### src/rtl/dbus_arb.sv
// Data-bus arbiter: CPU memory stage vs DMA onto one slave bus, one access at a time.
// Define DBUS_STARVE_EN to build the DMA anti-starvation counter; otherwise the CPU has strict priority.
module dbus_arb #(
    parameter int STARVE_LIM = 4
) (
    input  logic        clk,
    input  logic        reset,
    input  logic        cpu_req,
    input  logic        cpu_we,
    input  logic [3:0]  cpu_be,
    input  logic [31:0] cpu_addr,
    input  logic [31:0] cpu_wdata,
    input  logic        flush,
    output logic        cpu_stall,
    output logic [31:0] cpu_rdata,
    input  logic        dma_req,
    input  logic        dma_we,
    input  logic [31:0] dma_addr,
    input  logic [31:0] dma_wdata,
    output logic        dma_gnt,
    output logic [31:0] dma_rdata,
    output logic        mem_req,
    output logic        mem_we,
    output logic [3:0]  mem_be,
    output logic [31:0] mem_addr,
    output logic [31:0] mem_wdata,
    input  logic [31:0] mem_rdata,
    input  logic        mem_ack
);

    typedef enum logic [1:0] {IDLE, CPU, DMA} state_t;

    state_t state;
    logic   cpu_done;
    logic   dma_done;
    logic   cpu_pend;
    logic   cpu_elig;
    logic   dma_elig;
    logic   starve;
    logic   grant_cpu;
    logic   grant_dma;

    // A CPU request blocked only by its own done cycle still outranks the DMA.
    assign cpu_pend  = cpu_req & ~flush;
    assign cpu_elig  = cpu_pend & ~cpu_done;
    assign dma_elig  = dma_req & ~dma_done;
    assign grant_dma = (state == IDLE) & dma_elig & (~cpu_pend | starve);
    assign grant_cpu = (state == IDLE) & cpu_elig & ~grant_dma;

    assign cpu_stall = cpu_req & ~cpu_done & ~flush;
    assign dma_gnt   = dma_done;

`ifdef DBUS_STARVE_EN
    localparam int CNT_W = (STARVE_LIM < 1) ? 1 : $clog2(STARVE_LIM + 1);

    logic [CNT_W-1:0] starve_cnt;

    assign starve = dma_req & (starve_cnt == CNT_W'(STARVE_LIM));

    always_ff @(posedge clk or negedge reset) begin
        if (!reset) begin
            starve_cnt <= '0;
        end else if (grant_dma) begin
            starve_cnt <= '0;
        end else if (grant_cpu && dma_req && (starve_cnt != CNT_W'(STARVE_LIM))) begin
            starve_cnt <= starve_cnt + CNT_W'(1);
        end
    end
`else
    assign starve = 1'b0;
`endif

    always_ff @(posedge clk or negedge reset) begin
        if (!reset) begin
            state     <= IDLE;
            mem_req   <= 1'b0;
            mem_we    <= 1'b0;
            mem_be    <= 4'b0000;
            mem_addr  <= 32'h0;
            mem_wdata <= 32'h0;
            cpu_rdata <= 32'h0;
            dma_rdata <= 32'h0;
            cpu_done  <= 1'b0;
            dma_done  <= 1'b0;
        end else begin
            cpu_done <= 1'b0;
            dma_done <= 1'b0;
            case (state)
                IDLE: begin
                    if (grant_cpu) begin
                        mem_req   <= 1'b1;
                        mem_we    <= cpu_we;
                        mem_be    <= cpu_be;
                        mem_addr  <= cpu_addr;
                        mem_wdata <= cpu_wdata;
                        state     <= CPU;
                    end else if (grant_dma) begin
                        mem_req   <= 1'b1;
                        mem_we    <= dma_we;
                        mem_be    <= 4'b1111;
                        mem_addr  <= dma_addr;
                        mem_wdata <= dma_wdata;
                        state     <= DMA;
                    end
                end
                CPU: begin
                    // Completes even under flush; the data is simply not consumed.
                    if (mem_ack) begin
                        mem_req   <= 1'b0;
                        cpu_rdata <= mem_rdata;
                        cpu_done  <= 1'b1;
                        state     <= IDLE;
                    end
                end
                DMA: begin
                    if (mem_ack) begin
                        mem_req   <= 1'b0;
                        dma_rdata <= mem_rdata;
                        dma_done  <= 1'b1;
                        state     <= IDLE;
                    end
                end
                default: state <= IDLE;
            endcase
        end
    end

endmodule

### config.mk
export PLATFORM = ihp-sg13g2
export DESIGN_NAME = dbus_arb
export DESIGN_NICKNAME = d
export VERILOG_FILES = /design/src/rtl/dbus_arb.sv
export SDC_FILE = /design/constraint.sdc
export NUM_CORES = 1
export LEC_CHECK = 0
export ABC_AREA = 0
export BUFFER_PORTS_ARGS = -buffer_cell sg13g2_buf_4
export CAP_MARGIN = 20
export CORE_MARGIN = 20
export CORE_UTILIZATION = 38
export CTS_CLUSTER_DIAMETER = 150
export DETAILED_ROUTE_END_ITERATION = 12
export HOLD_SLACK_MARGIN = 0.02
export PLACE_DENSITY = 0.78
export SYNTH_ARGS = -nofsm -noshare
export SYNTH_HDL_FRONTEND = slang
export SYNTH_SLANG_ARGS = --single-unit
### constraint.sdc
create_clock -name clk -period 2 [get_ports clk]
set_input_delay 0.1 -clock clk [delete_from_list [all_inputs] [get_ports clk]]
set_output_delay 0.1 -clock clk [all_outputs]
set_load 0.01 [all_outputs]
# Word level (Yosys, flattened, before mapping)
# Index checks and enable logic that the tools add are counted.
# word_totals
n_memories	0
ram_bits	0
romBits	0
latch_bits	0
output_inout_bits	136
register_bits	138
word_cells	56
# classes
n_lt_le_gt_ge	0
n_reduce_logical	9
bitwise_logic	14
multipliers	0
add_sub_neg	0
n_eq_ne	4
shifts	0
div	0
n_mux	19
# ops
op	n
$mux W32	4
$and A1 B1 Y1	9
$mux W1	8
$mux W4	2
$reduce_and A2 Y1	4
$mux W2	3
$not A1 Y1	5
$pmux W2 S2	1
$reduce_bool A2 Y1	2
$ne A3 B3 Y1 const B	1
$reduce_and A3 Y1	1
$eq A2 B1 Y1 const B	1
$eq A2 B2 Y1 const B	1
$logic_not A2 Y1	1
$ne A2 B1 Y1 const B	1
$pmux W1 S2	1
$reduce_or A2 Y1	1

# Depth between registers and ports, before layout
# Gate-level depths: netlist of the first run.
# depth
depth_word	8
ltp_mapped	8

# Least setup slack after synthesis of the first run
# OpenSTA, ideal clock, no wires.
# synth_timing
path_kind	reg-to-reg
startpoint	reg state[0]
endpoint	reg mem_addr[16]
path_slack_ns	1.026
arrival_time_ns	0.852
required_ns	1.878
stages_incl_launch_ff	6
period_less_slack_ns	0.974
cell_sequence	dfrbpq_1 buf_8 nor4_2 buf_8 buf_8 mux2_1
# synth_between
elab_chain_len	7
word_cells_on_any_way	9
cone_classes	mux (1); bitwise (5); reduce/logical (3)
# synth_lines
element	line	rtl
start: declaration	33	state_t state;
start signal: assignment	75	state <= IDLE;
start signal: assignment	96	state <= CPU;
start signal: assignment	103	state <= DMA;
$logic_not A2 Y1 (*)	47, 48, 88	
$and A1 B1 Y1 (2 in series)	47	assign grant_dma = (state == IDLE) & dma_elig & (~cpu_pend | starve);
$not A1 Y1	48	assign grant_cpu = (state == IDLE) & cpu_elig & ~grant_dma;
$and A1 B1 Y1	48	
$reduce_bool A2 Y1 (no source line)	--	
$reduce_and A2 Y1 (no source line)	--	
end signal: assignment	94	mem_addr <= cpu_addr;
end signal: assignment	101	mem_addr <= dma_addr;
end: declaration	25	output logic [31:0] mem_addr,
# Every way passes the cells marked *; elsewhere a longest branch is shown, timed or not.
# A chain may end at the register's enable or synchronous reset.

# Worst setup path in the final report of the first run
# layout_timing
startpoint	reg state[0]
endpoint	reg mem_wdata[6]
# layout_between
elab_chain_len	7
word_cells_on_any_way	9
cone_classes	mux (1); bitwise (5); reduce/logical (3)
# layout_lines
element	line	rtl
$logic_not A2 Y1 (*)	47, 48, 88	
$and A1 B1 Y1 (2 in series)	47	
$not A1 Y1	48	
$and A1 B1 Y1	48	
$reduce_bool A2 Y1 (no source line)	--	
$reduce_and A2 Y1 (no source line)	--	
end signal: assignment	95	mem_wdata <= cpu_wdata;
end signal: assignment	102	mem_wdata <= dma_wdata;
end: declaration	26	output logic [31:0] mem_wdata,
# Marks and branches as above.

==> results.json, run 1 <==
{
  "outcome": "finished, violations left",
  "violations": "max-fanout violations",
  "power_leakage_nw": 770,
  "routed-wl-metal4_um": 1000,
  "hpwl_um": 24700,
  "cts_tree": "built",
  "yosysMostFrequentCell": "dfrbpq_1",
  "power_frac_clock_pct": 24.3,
  "cp_common_cell": "buf_2",
  "internal-power_w": 0.0108,
  "hold_viol": 0,
  "maxCapViolCount": 0,
  "synth_area_leaders": "dfrbpq_1 (62%), mux2_1 (11%), a22oi_1 (6.3%)",
  "io_pins": 308,
  "timing.rr.end": "mem_wdata[6]$_DFFE_PN0P_",
  "worstSetupPathType": "flop to flop",
  "finClkSkew_ns": 0.0142,
  "die_w_um": 210,
  "drtPass1Iterations": 4,
  "hp-class": "primary input to flop",
  "drive_above_1_share_pct": 32.9,
  "pre_cts_slack_ns": 0.639,
  "relSlewSlack_pct": 82.3,
  "fin_tns_setup_ns": 0,
  "hold_path_depth": 3,
  "fin_ws_ns": 0.237,
  "switching_share_pct": 23.0,
  "cts_made_buffers": 49,
  "slowest_stage": "dlygate4sd3_1",
  "dieArea_um2": 44100,
  "worst_pin_slew_ns": 0.443,
  "whs_ns": 0.0494,
  "r2r-start": "state[0]$_DFFE_PN0P_",
  "drtAntennaViolNets": 0,
  "slowest_delay_ns": 0.41,
  "wl_metal3_um": 15500,
  "core_area_um2": 28200,
  "grt_use_total_pct": 10.8,
  "ir_drop_uv": 7240,
  "remaining_drc_errors": 0,
  "cts_setup_buffers": 0,
  "gp_congestion": 0.638,
  "cts.clk_slew.worst_paths_ns": 0.03,
  "holdPathEnd": "mem_addr[16]$_DFFE_PN0P_",
  "antenna_found_initial": 0,
  "ys_types": 22,
  "p_per_area_nw_per_um2": 714,
  "syn_inst": 533,
  "n_tap_cell": 0,
  "hp-start": "dma_addr[16]",
  "wl_um": 36100,
  "yosysTopAreaCellShare_pct": 61.6,
  "p_seq_share_pct": 43.5,
  "areaGrowthSynthToFinish_pct": 79.1,
  "worstPathArrival_ns": 2.00,
  "drv_slew": 0,
  "fillers": 1180,
  "grt_pass1_wl_um": 52600,
  "cts_resized": 0,
  "fin_nets": 1267,
  "overflow": 0,
  "avgSynthCellArea_um2": 20.6,
  "fanout_violations": 1,
  "hold_buffers": 167,
  "setup_violations": 0,
  "layout_worst_path_cycle_share_pct": 88.2,
  "comb_power_share_pct": 32.2,
  "grt_pass1_vias": 6414,
  "finalCriticalPeriod_ns": 1.76,
  "syn_area_um2": 11000,
  "num_vias": 6115,
  "diodes": 0,
  "critPathRequiredTime_ns": 2.24,
  "root_buffer": "buf_8",
  "place_area_um2": 15400,
  "die_y_um": 210,
  "fin_area_um2": 19700,
  "clk_path_buf_depth": 3,
  "wl_per_cell_um": 32.8,
  "cts.sinks": 138,
  "end_kind": "flop",
  "yosys_most_used_dff": "dfrbpq_1",
  "portBuffers": 307,
  "switching_power_w": 0.00322,
  "rows": 44,
  "cp.buffers_inverters": 5,
  "rsz0062_at_grt": "false",
  "first_iter_violations": 352,
  "metal2Wirelength_um": 19600,
  "fmax_mhz": 567,
  "synth_nets": 705,
  "startpoint_type": "flop",
  "path_cells": "nor4_2 -> buf_2 -> buf_2 -> buf_2 -> buf_1 -> a21oi_1 -> a22oi_1 -> dlygate4sd3_1",
  "yosysWarnings": 1,
  "ys_seq_area_share_pct": 61.6,
  "initial_utilization_pct": 38.9,
  "crit_fanout": 8,
  "netlist_top_cells_count": "dfrbpq_1 (138), inv_1 (71), a21oi_1 (69)",
  "synth-seq-cells": 138,
  "cp_top_family": "buffers and inverters",
  "synth_top_cell_by_area": "dfrbpq_1",
  "reg2reg_slack_ns": 0.24,
  "grt_max_degree": 17,
  "clkLatencyLatePin_ns": 0.38,
  "via_per_inst": 5.54,
  "htreeDepth": 5,
  "reg2reg_depth": 8
}
[layout make-up]
cell class                      count  area, um2  share of cell area, %
Clock inverter                     10       54.4                  0.277
Multi-Input combinational cell    284       3200                   16.3
Timing Repair Buffer              551       7750                   39.4
Sequential cell                   138       6760                   34.4
Inverter                           71        386                   1.97
Clock buffer                       49       1500                   7.65
[logic make-up after synthesis]
| kind of cell | after synthesis | share of synthesized area, % |
|---|---|---|
| flip-flops | 138 | 61.6 |
| AO/OA/AOI/OAI | 136 | 12.3 |
| buffers and inverters | 111 | 9.24 |
| AND/OR/NAND/NOR | 82 | 5.92 |
| multiplexers | 66 | 10.9 |
[state kept, by name, indices dropped and copies added (netlist names)]
name       flops
dma_gnt        1
mem_addr      32
mem_req        1
mem_be         4
cpu_done       1
dma_rdata     32
cpu_rdata     32
state          2
mem_we         1
mem_wdata     32
[placed cells by master (no fill, tap or decap), drive strengths merged]
master         n
buf          433
dlygate4sd3  167
dfrbpq       138
inv           81
a21oi         69
mux2          66
nand2         65
a22oi         64
nor3           5
nor2           3
nor2b          2
nand3          2
o21ai          2
nand2b         1
nand3b         1
nor4           1
and3           1
and2           1
a21o           1
[tightest hold or removal path, stage by stage]
cell and delay, ns:
buf_4 0.06, mux2_1 0.09, mux2_1 0.09
[worst max path at each step]
stage	cells past startpoint	startpoint	end	slack, ns
2_1_floorplan	5	state[0]$_DFFE_PN0P_	mem_addr[16]$_DFFE_PN0P_	1.03
3_3_place_gp	9	flush	mem_wdata[30]$_DFFE_PN0P_	0.71
3_5_place_dp	7	state[0]$_DFFE_PN0P_	mem_wdata[26]$_DFFE_PN0P_	0.64
4_1_cts	8	state[0]$_DFFE_PN0P_	mem_addr[1]$_DFFE_PN0P_	0.26
5_1_grt	8	state[0]$_DFFE_PN0P_	mem_wdata[9]$_DFFE_PN0P_	0.06
6_report	8	state[0]$_DFFE_PN0P_	mem_wdata[6]$_DFFE_PN0P_	0.24
[power groups by stage]
| stage | sequential [W] | combinational, W | clock, W |
|---|---|---|---|
| 6_report | 0.00610 | 0.00451 | 0.00341 |
| 5_1_grt | 0.00621 | 0.00479 | 0.00358 |
| 4_1_cts | 0.00608 | 0.00441 | 0.00342 |
| 3_5_place_dp | 0.00608 | 0.00354 | 0 |
| 3_3_place_gp | 0.00607 | 0.00349 | 0 |
| 2_1_floorplan | 0.00622 | 0.00116 | 0 |
[stage by stage]
| stage | total power, W | instances | utilization [%] |
|---|---|---|---|
| 3_5_place_dp | 0.00962 | 877 | 54.5 |
| 5_1_grt | 0.0146 | 1103 | 69.7 |
| 3_3_place_gp | 0.00955 | 877 | 54.5 |
| 6_report | 0.0140 | 1103 | 69.7 |
| 2_1_floorplan | 0.00739 | 533 | - |
| 4_1_cts | 0.0139 | 1103 | 69.7 |
[metal layers]
| metal | GRT usage (%) | vias up | part of all wire, % |
|---|---|---|---|
| Metal5 | 0 | - | 0 |
| Metal4 | 0.170 | 0 | 2.8 |
| Metal3 | 16.3 | 148 | 43 |
| Metal2 | 28.1 | 2909 | 54 |
| Metal1 | - | 3058 | - |
Note: power is estimated with default switching activity, not from simulation.
==> run 2, diff against run 1 <==
CORE_MARGIN = 18   (was 20)
==> run 2 against run 1 <==
Net effect: register-to-register slack got worse by 0.06 ns; worst hold slack lost 0.0074 ns; maximum frequency down 3.4%; the run still ends with max-fanout violations unresolved; global-route usage grew 0.50 points; clock power about the same; flip-flop and latch count did not move; clock skew is 0.0032 ns lower.
==> results.json, run 2 (same netlist as run 1, synthesis figures left out) <==
{
  "outcome": "finished, violations left",
  "violations": "max-fanout violations",
  "fanout_violations": 1,
  "drtAntennaViolNets": 0,
  "finalCriticalPeriod_ns": 1.83,
  "hold_path_depth": 3,
  "rows": 44,
  "hp-start": "dma_addr[16]",
  "diodes": 0,
  "remaining_drc_errors": 0,
  "finClkSkew_ns": 0.0110,
  "antenna_found_initial": 0,
  "worstPathArrival_ns": 2.06,
  "dieArea_um2": 42400,
  "portBuffers": 307,
  "rsz0062_at_grt": "false",
  "wl_per_cell_um": 32.5,
  "relSlewSlack_pct": 80.8,
  "end_kind": "flop",
  "n_tap_cell": 0,
  "fin_area_um2": 19800,
  "fin_tns_setup_ns": 0,
  "die_y_um": 206,
  "power_leakage_nw": 772,
  "routed-wl-metal4_um": 1530,
  "reg2reg_depth": 7,
  "crit_fanout": 8,
  "place_area_um2": 15500,
  "layout_worst_path_cycle_share_pct": 91.3,
  "path_cells": "nor2_2 -> and3_1 -> buf_1 -> buf_1 -> a21oi_1 -> a22oi_1 -> dlygate4sd3_1",
  "grt_pass1_vias": 6595,
  "cts_made_buffers": 49,
  "first_iter_violations": 408,
  "hp-class": "primary input to flop",
  "via_per_inst": 5.60,
  "cts_tree": "built",
  "cp.buffers_inverters": 3,
  "metal2Wirelength_um": 19400,
  "areaGrowthSynthToFinish_pct": 80.3,
  "ir_drop_uv": 9040,
  "reg2reg_slack_ns": 0.17,
  "grt_pass1_wl_um": 52600,
  "hold_buffers": 168,
  "wl_metal3_um": 15300,
  "top_layer": "Metal4",
  "slowest_stage": "dlygate4sd3_1",
  "holdPathEnd": "mem_addr[16]$_DFFE_PN0P_",
  "cts_setup_buffers": 0,
  "gp_congestion": 0.602,
  "timing.rr.end": "mem_wdata[21]$_DFFE_PN0P_",
  "cp_common_cell": "buf_1",
  "layout_common_cells": "buf_4 (307), dlygate4sd3_1 (168), dfrbpq_1 (138), inv_1 (81), buf_1 (79)",
  "hpwl_um": 24500,
  "drtPass1Iterations": 4,
  "setup_violations": 0,
  "fin_nets": 1281,
  "clkLatencyLatePin_ns": 0.37,
  "worst_pin_slew_ns": 0.480,
  "r2r-start": "state[0]$_DFFE_PN0P_",
  "drive_above_1_share_pct": 33.1,
  "grt_max_degree": 17,
  "io_pins": 308,
  "cts.sinks": 138,
  "startpoint_type": "flop",
  "cts_resized": 0,
  "worstSetupPathType": "flop to flop",
  "fmax_mhz": 548,
  "slowest_delay_ns": 0.40,
  "maxCapViolCount": 0,
  "root_buffer": "buf_8",
  "die_w_um": 206,
  "final_common_cell": "buf_4",
  "wl_um": 36300,
  "initial_utilization_pct": 38.9,
  "overflow": 0,
  "p_per_area_nw_per_um2": 709,
  "grt_use_total_pct": 11.3,
  "cts.clk_slew.worst_paths_ns": 0.03,
  "critPathRequiredTime_ns": 2.24,
  "num_vias": 6260,
  "core_area_um2": 28200,
  "cp_top_family": "buffers and inverters",
  "clk_path_buf_depth": 3,
  "hold_viol": 0,
  "drv_slew": 0,
  "htreeDepth": 5
}
==> run 2: cell types whose count changed in the layout (fill, tap and decap cells not counted) <==
cell / delta
buf_1: +6
buf_8: +1
dlygate4sd3_1: +1
buf_2: +6
==> run 2: how the worst max path moves through the flow <==
stage,from,endpoint,slack (ns),cells past startpoint
global placement,state[0]$_DFFE_PN0P_,mem_addr[11]$_DFFE_PN0P_,0.67,6
CTS,state[0]$_DFFE_PN0P_,mem_wdata[13]$_DFFE_PN0P_,0.23,8
global route,state[0]$_DFFE_PN0P_,mem_wdata[21]$_DFFE_PN0P_,0.09,7
detailed placement,state[0]$_DFFE_PN0P_,mem_wdata[16]$_DFFE_PN0P_,0.63,7
floorplan,state[0]$_DFFE_PN0P_,mem_addr[16]$_DFFE_PN0P_,1.03,5
finish,state[0]$_DFFE_PN0P_,mem_wdata[21]$_DFFE_PN0P_,0.17,7
==> run 2: area by class of cell <==
class / instances / area [um2]
Clock buffer: 49 / 1500
Clock inverter: 10 / 54.4
Fill cell: 1139 / 8390
Inverter: 71 / 386
Multi-Input combinational cell: 284 / 3200
Sequential cell: 138 / 6760
Timing Repair Buffer: 565 / 7890
==> run 2: layer usage <==
layer   vias to the layer above  track usage [%]
Metal5                        -                0
Metal1                     3098                -
Metal2                     2984             29.0
Metal3                      178             16.8
Metal4                        0            0.831
==> run 2: stage by stage <==
| step | hold slack, ns | util [%] | setup WS [ns] | std cells | total power, W |
|---|---|---|---|---|---|
| finish | 0.0420 | 70.2 | 0.174 | 1117 | 0.0140 |
| global placement | 0.272 | 55.0 | 0.666 | 890 | 0.00954 |
| floorplan | 0.197 | - | 1.03 | 533 | 0.00739 |
| CTS | 0.0247 | 70.2 | 0.227 | 1117 | 0.0139 |
| global route | 0.0334 | 70.2 | 0.0921 | 1117 | 0.0146 |
| detailed placement | 0.275 | 55.0 | 0.632 | 890 | 0.00962 |
==> run 2: worst min-delay path: stages <==
cell    delay (ns)
buf_4         0.06
mux2_1        0.09
mux2_1        0.09
==> run 2: power breakdown <==
part / switching, W / internal [W]
logic: 0.00164 / 0.00288
clock network: 0.00102 / 0.00238
registers: 0.000557 / 0.00556
total: 0.00322 / 0.0108
==> run 3, diff against run 2 <==
--- a/config.mk
+++ b/config.mk
@@ -14,5 +14,5 @@
 export DETAILED_ROUTE_END_ITERATION = 12
 export HOLD_SLACK_MARGIN = 0.02
-export PLACE_DENSITY = 0.78
+export PLACE_DENSITY = 0.69
 export SYNTH_ARGS = -nofsm -noshare
 export SYNTH_HDL_FRONTEND = slang
==> constraint.sdc (replaced) <==
create_clock -name clk -period 2 [get_ports clk]
set_input_delay 0.4 -clock clk [delete_from_list [all_inputs] [get_ports clk]]
set_output_delay 0.4 -clock clk [all_outputs]
set_load 0.01 [all_outputs]
==> run 3 against run 2 <==
Net effect: the flow still finishes with violations (max-fanout violations); clock skew shrank 0.0065 ns; register-to-register slack gained 0.46 ns; total power shrank 7.5%; highest routed layer unchanged; largest cell class is now registers; cell area shrank 14%; die area is the same; clock power is essentially flat; non-clock buffer count shrank 179; setup slack gained 0.46 ns.
==> results.json, run 3 (same netlist as run 1, synthesis figures left out) <==
{
  "areaGrowthSynthToFinish_pct": 54.9,
  "grt_pass1_vias": 5776,
  "hp-start": "cpu_be[0]",
  "p_per_area_nw_per_um2": 764,
  "remaining_drc_errors": 0,
  "metal2Wirelength_um": 15600,
  "clk_path_buf_depth": 3,
  "core_area_um2": 28200,
  "portBuffers": 307,
  "r2r-start": "state[1]$_DFFE_PN0P_",
  "finalCriticalPeriod_ns": 1.37,
  "overflow": 0,
  "fin_tns_setup_ns": 0,
  "violations": "max-fanout violations",
  "outcome": "finished, violations left",
  "n_tap_cell": 0,
  "slowest_delay_ns": 0.24,
  "drv_slew": 0,
  "cts_tree": "built",
  "die_y_um": 206,
  "drtPass1Iterations": 4,
  "via_per_inst": 5.61,
  "critPathRequiredTime_ns": 2.24,
  "gp_congestion": 0.587,
  "layout_worst_path_cycle_share_pct": 68.3,
  "grt_pass1_wl_um": 43800,
  "relSlewSlack_pct": 85.4,
  "cts.sinks": 138,
  "first_iter_violations": 256,
  "cts.clk_slew.worst_paths_ns": 0.03,
  "maxCapViolCount": 0,
  "whs_ns": 0.198,
  "hold_viol": 0,
  "hold_path_depth": 3,
  "diodes": 0,
  "hold_buffers": 0,
  "worstPathArrival_ns": 1.61,
  "grt_use_total_pct": 9.28,
  "initial_utilization_pct": 38.9,
  "dieArea_um2": 42400,
  "drive_above_1_share_pct": 39.8,
  "setup_violations": 0,
  "cts_resized": 0,
  "clkLatencyLatePin_ns": 0.36,
  "post-route-util_pct": 60.3,
  "cts_made_buffers": 49,
  "grt_max_degree": 17,
  "io_pins": 308,
  "fmax_mhz": 732,
  "routed-wl-metal4_um": 426,
  "worst_pin_slew_ns": 0.365,
  "final_common_cell": "buf_4",
  "cts_setup_buffers": 0,
  "layout_common_cells": "buf_4 (308), dfrbpq_1 (138), inv_1 (81), a21oi_1 (69), mux2_1 (66)",
  "fin_nets": 1102,
  "finClkSkew_ns": 0.00445,
  "wl_metal3_um": 14100,
  "p_total_w": 0.0130,
  "htreeDepth": 5,
  "hpwl_um": 25200,
  "num_vias": 5259,
  "reg2reg_depth": 5,
  "fanout_violations": 1,
  "end_kind": "flop",
  "path_cells": "nor2b_1 -> nand2_1 -> buf_2 -> buf_1 -> mux2_1",
  "wl_per_cell_um": 32.1,
  "timing.rr.end": "dma_rdata[7]$_DFFE_PN0P_",
  "holdPathEnd": "mem_be[0]$_DFFE_PN0P_",
  "worstSetupPathType": "flop to flop",
  "rsz0062_at_grt": "false",
  "die_w_um": 206,
  "ir_drop_uv": 7870,
  "rows": 44,
  "crit_fanout": 8,
  "drtAntennaViolNets": 0,
  "hp-class": "primary input to flop",
  "reg2reg_slack_ns": 0.63,
  "slowest_stage": "dfrbpq_1",
  "power_leakage_nw": 868,
  "wl_um": 30100,
  "root_buffer": "buf_8",
  "antenna_found_initial": 0,
  "startpoint_type": "flop"
}
[run 3: worst max path at each step]
stage / slack, ns / start / to / cells past startpoint
after CTS: 0.61 / state[1]$_DFFE_PN0P_ / dma_rdata[7]$_DFFE_PN0P_ / 5
after global routing: 0.50 / state[1]$_DFFE_PN0P_ / dma_rdata[7]$_DFFE_PN0P_ / 5
after detailed placement: 0.41 / flush / mem_wdata[26]$_DFFE_PN0P_ / 8
after global placement: 0.44 / flush / mem_wdata[26]$_DFFE_PN0P_ / 8
after floorplan: 0.80 / flush / mem_addr[16]$_DFFE_PN0P_ / 5
final: 0.63 / state[1]$_DFFE_PN0P_ / dma_rdata[7]$_DFFE_PN0P_ / 5
[run 3: layout make-up]
type	count	area (um2)
clock buffers	49	1500
clock inverters	10	54.4
fillers	1412	11200
inverters	71	386
multi-input cells	284	3200
flip-flops and latches	138	6760
repair buffers	386	5090
[run 3: metrics by stage]
stage                     instance area (um2)  cells  setup slack, ns
after floorplan                         11000    533            0.796
after global placement                  15400    879            0.438
after detailed placement                15400    879            0.414
after CTS                               17000    938            0.606
after global routing                    17000    938            0.502
final                                   17000    938            0.634
[run 3: power by group]
part           switching [W]  internal (W)  total [W]
clock network       0.000989       0.00238    0.00337
logic                0.00142       0.00208    0.00350
registers           0.000548       0.00556    0.00611
total                0.00295        0.0100     0.0130
[run 3: layer usage]
metal   part of all wire (%)  track usage, %  up-vias
Metal3                    47            15.4       79
Metal5                     0               0        -
Metal1                     -               -     2733
Metal4                   1.4          0.0841        0
Metal2                    52            22.4     2447
[run 3: worst max-delay path: cells and delay by family (launching register included)]
family	cells	cell delay, ns
buffers and inverters	2	0.41
DFF	1	0.24
muxes	1	0.19
and+or+nand+nor	2	0.40
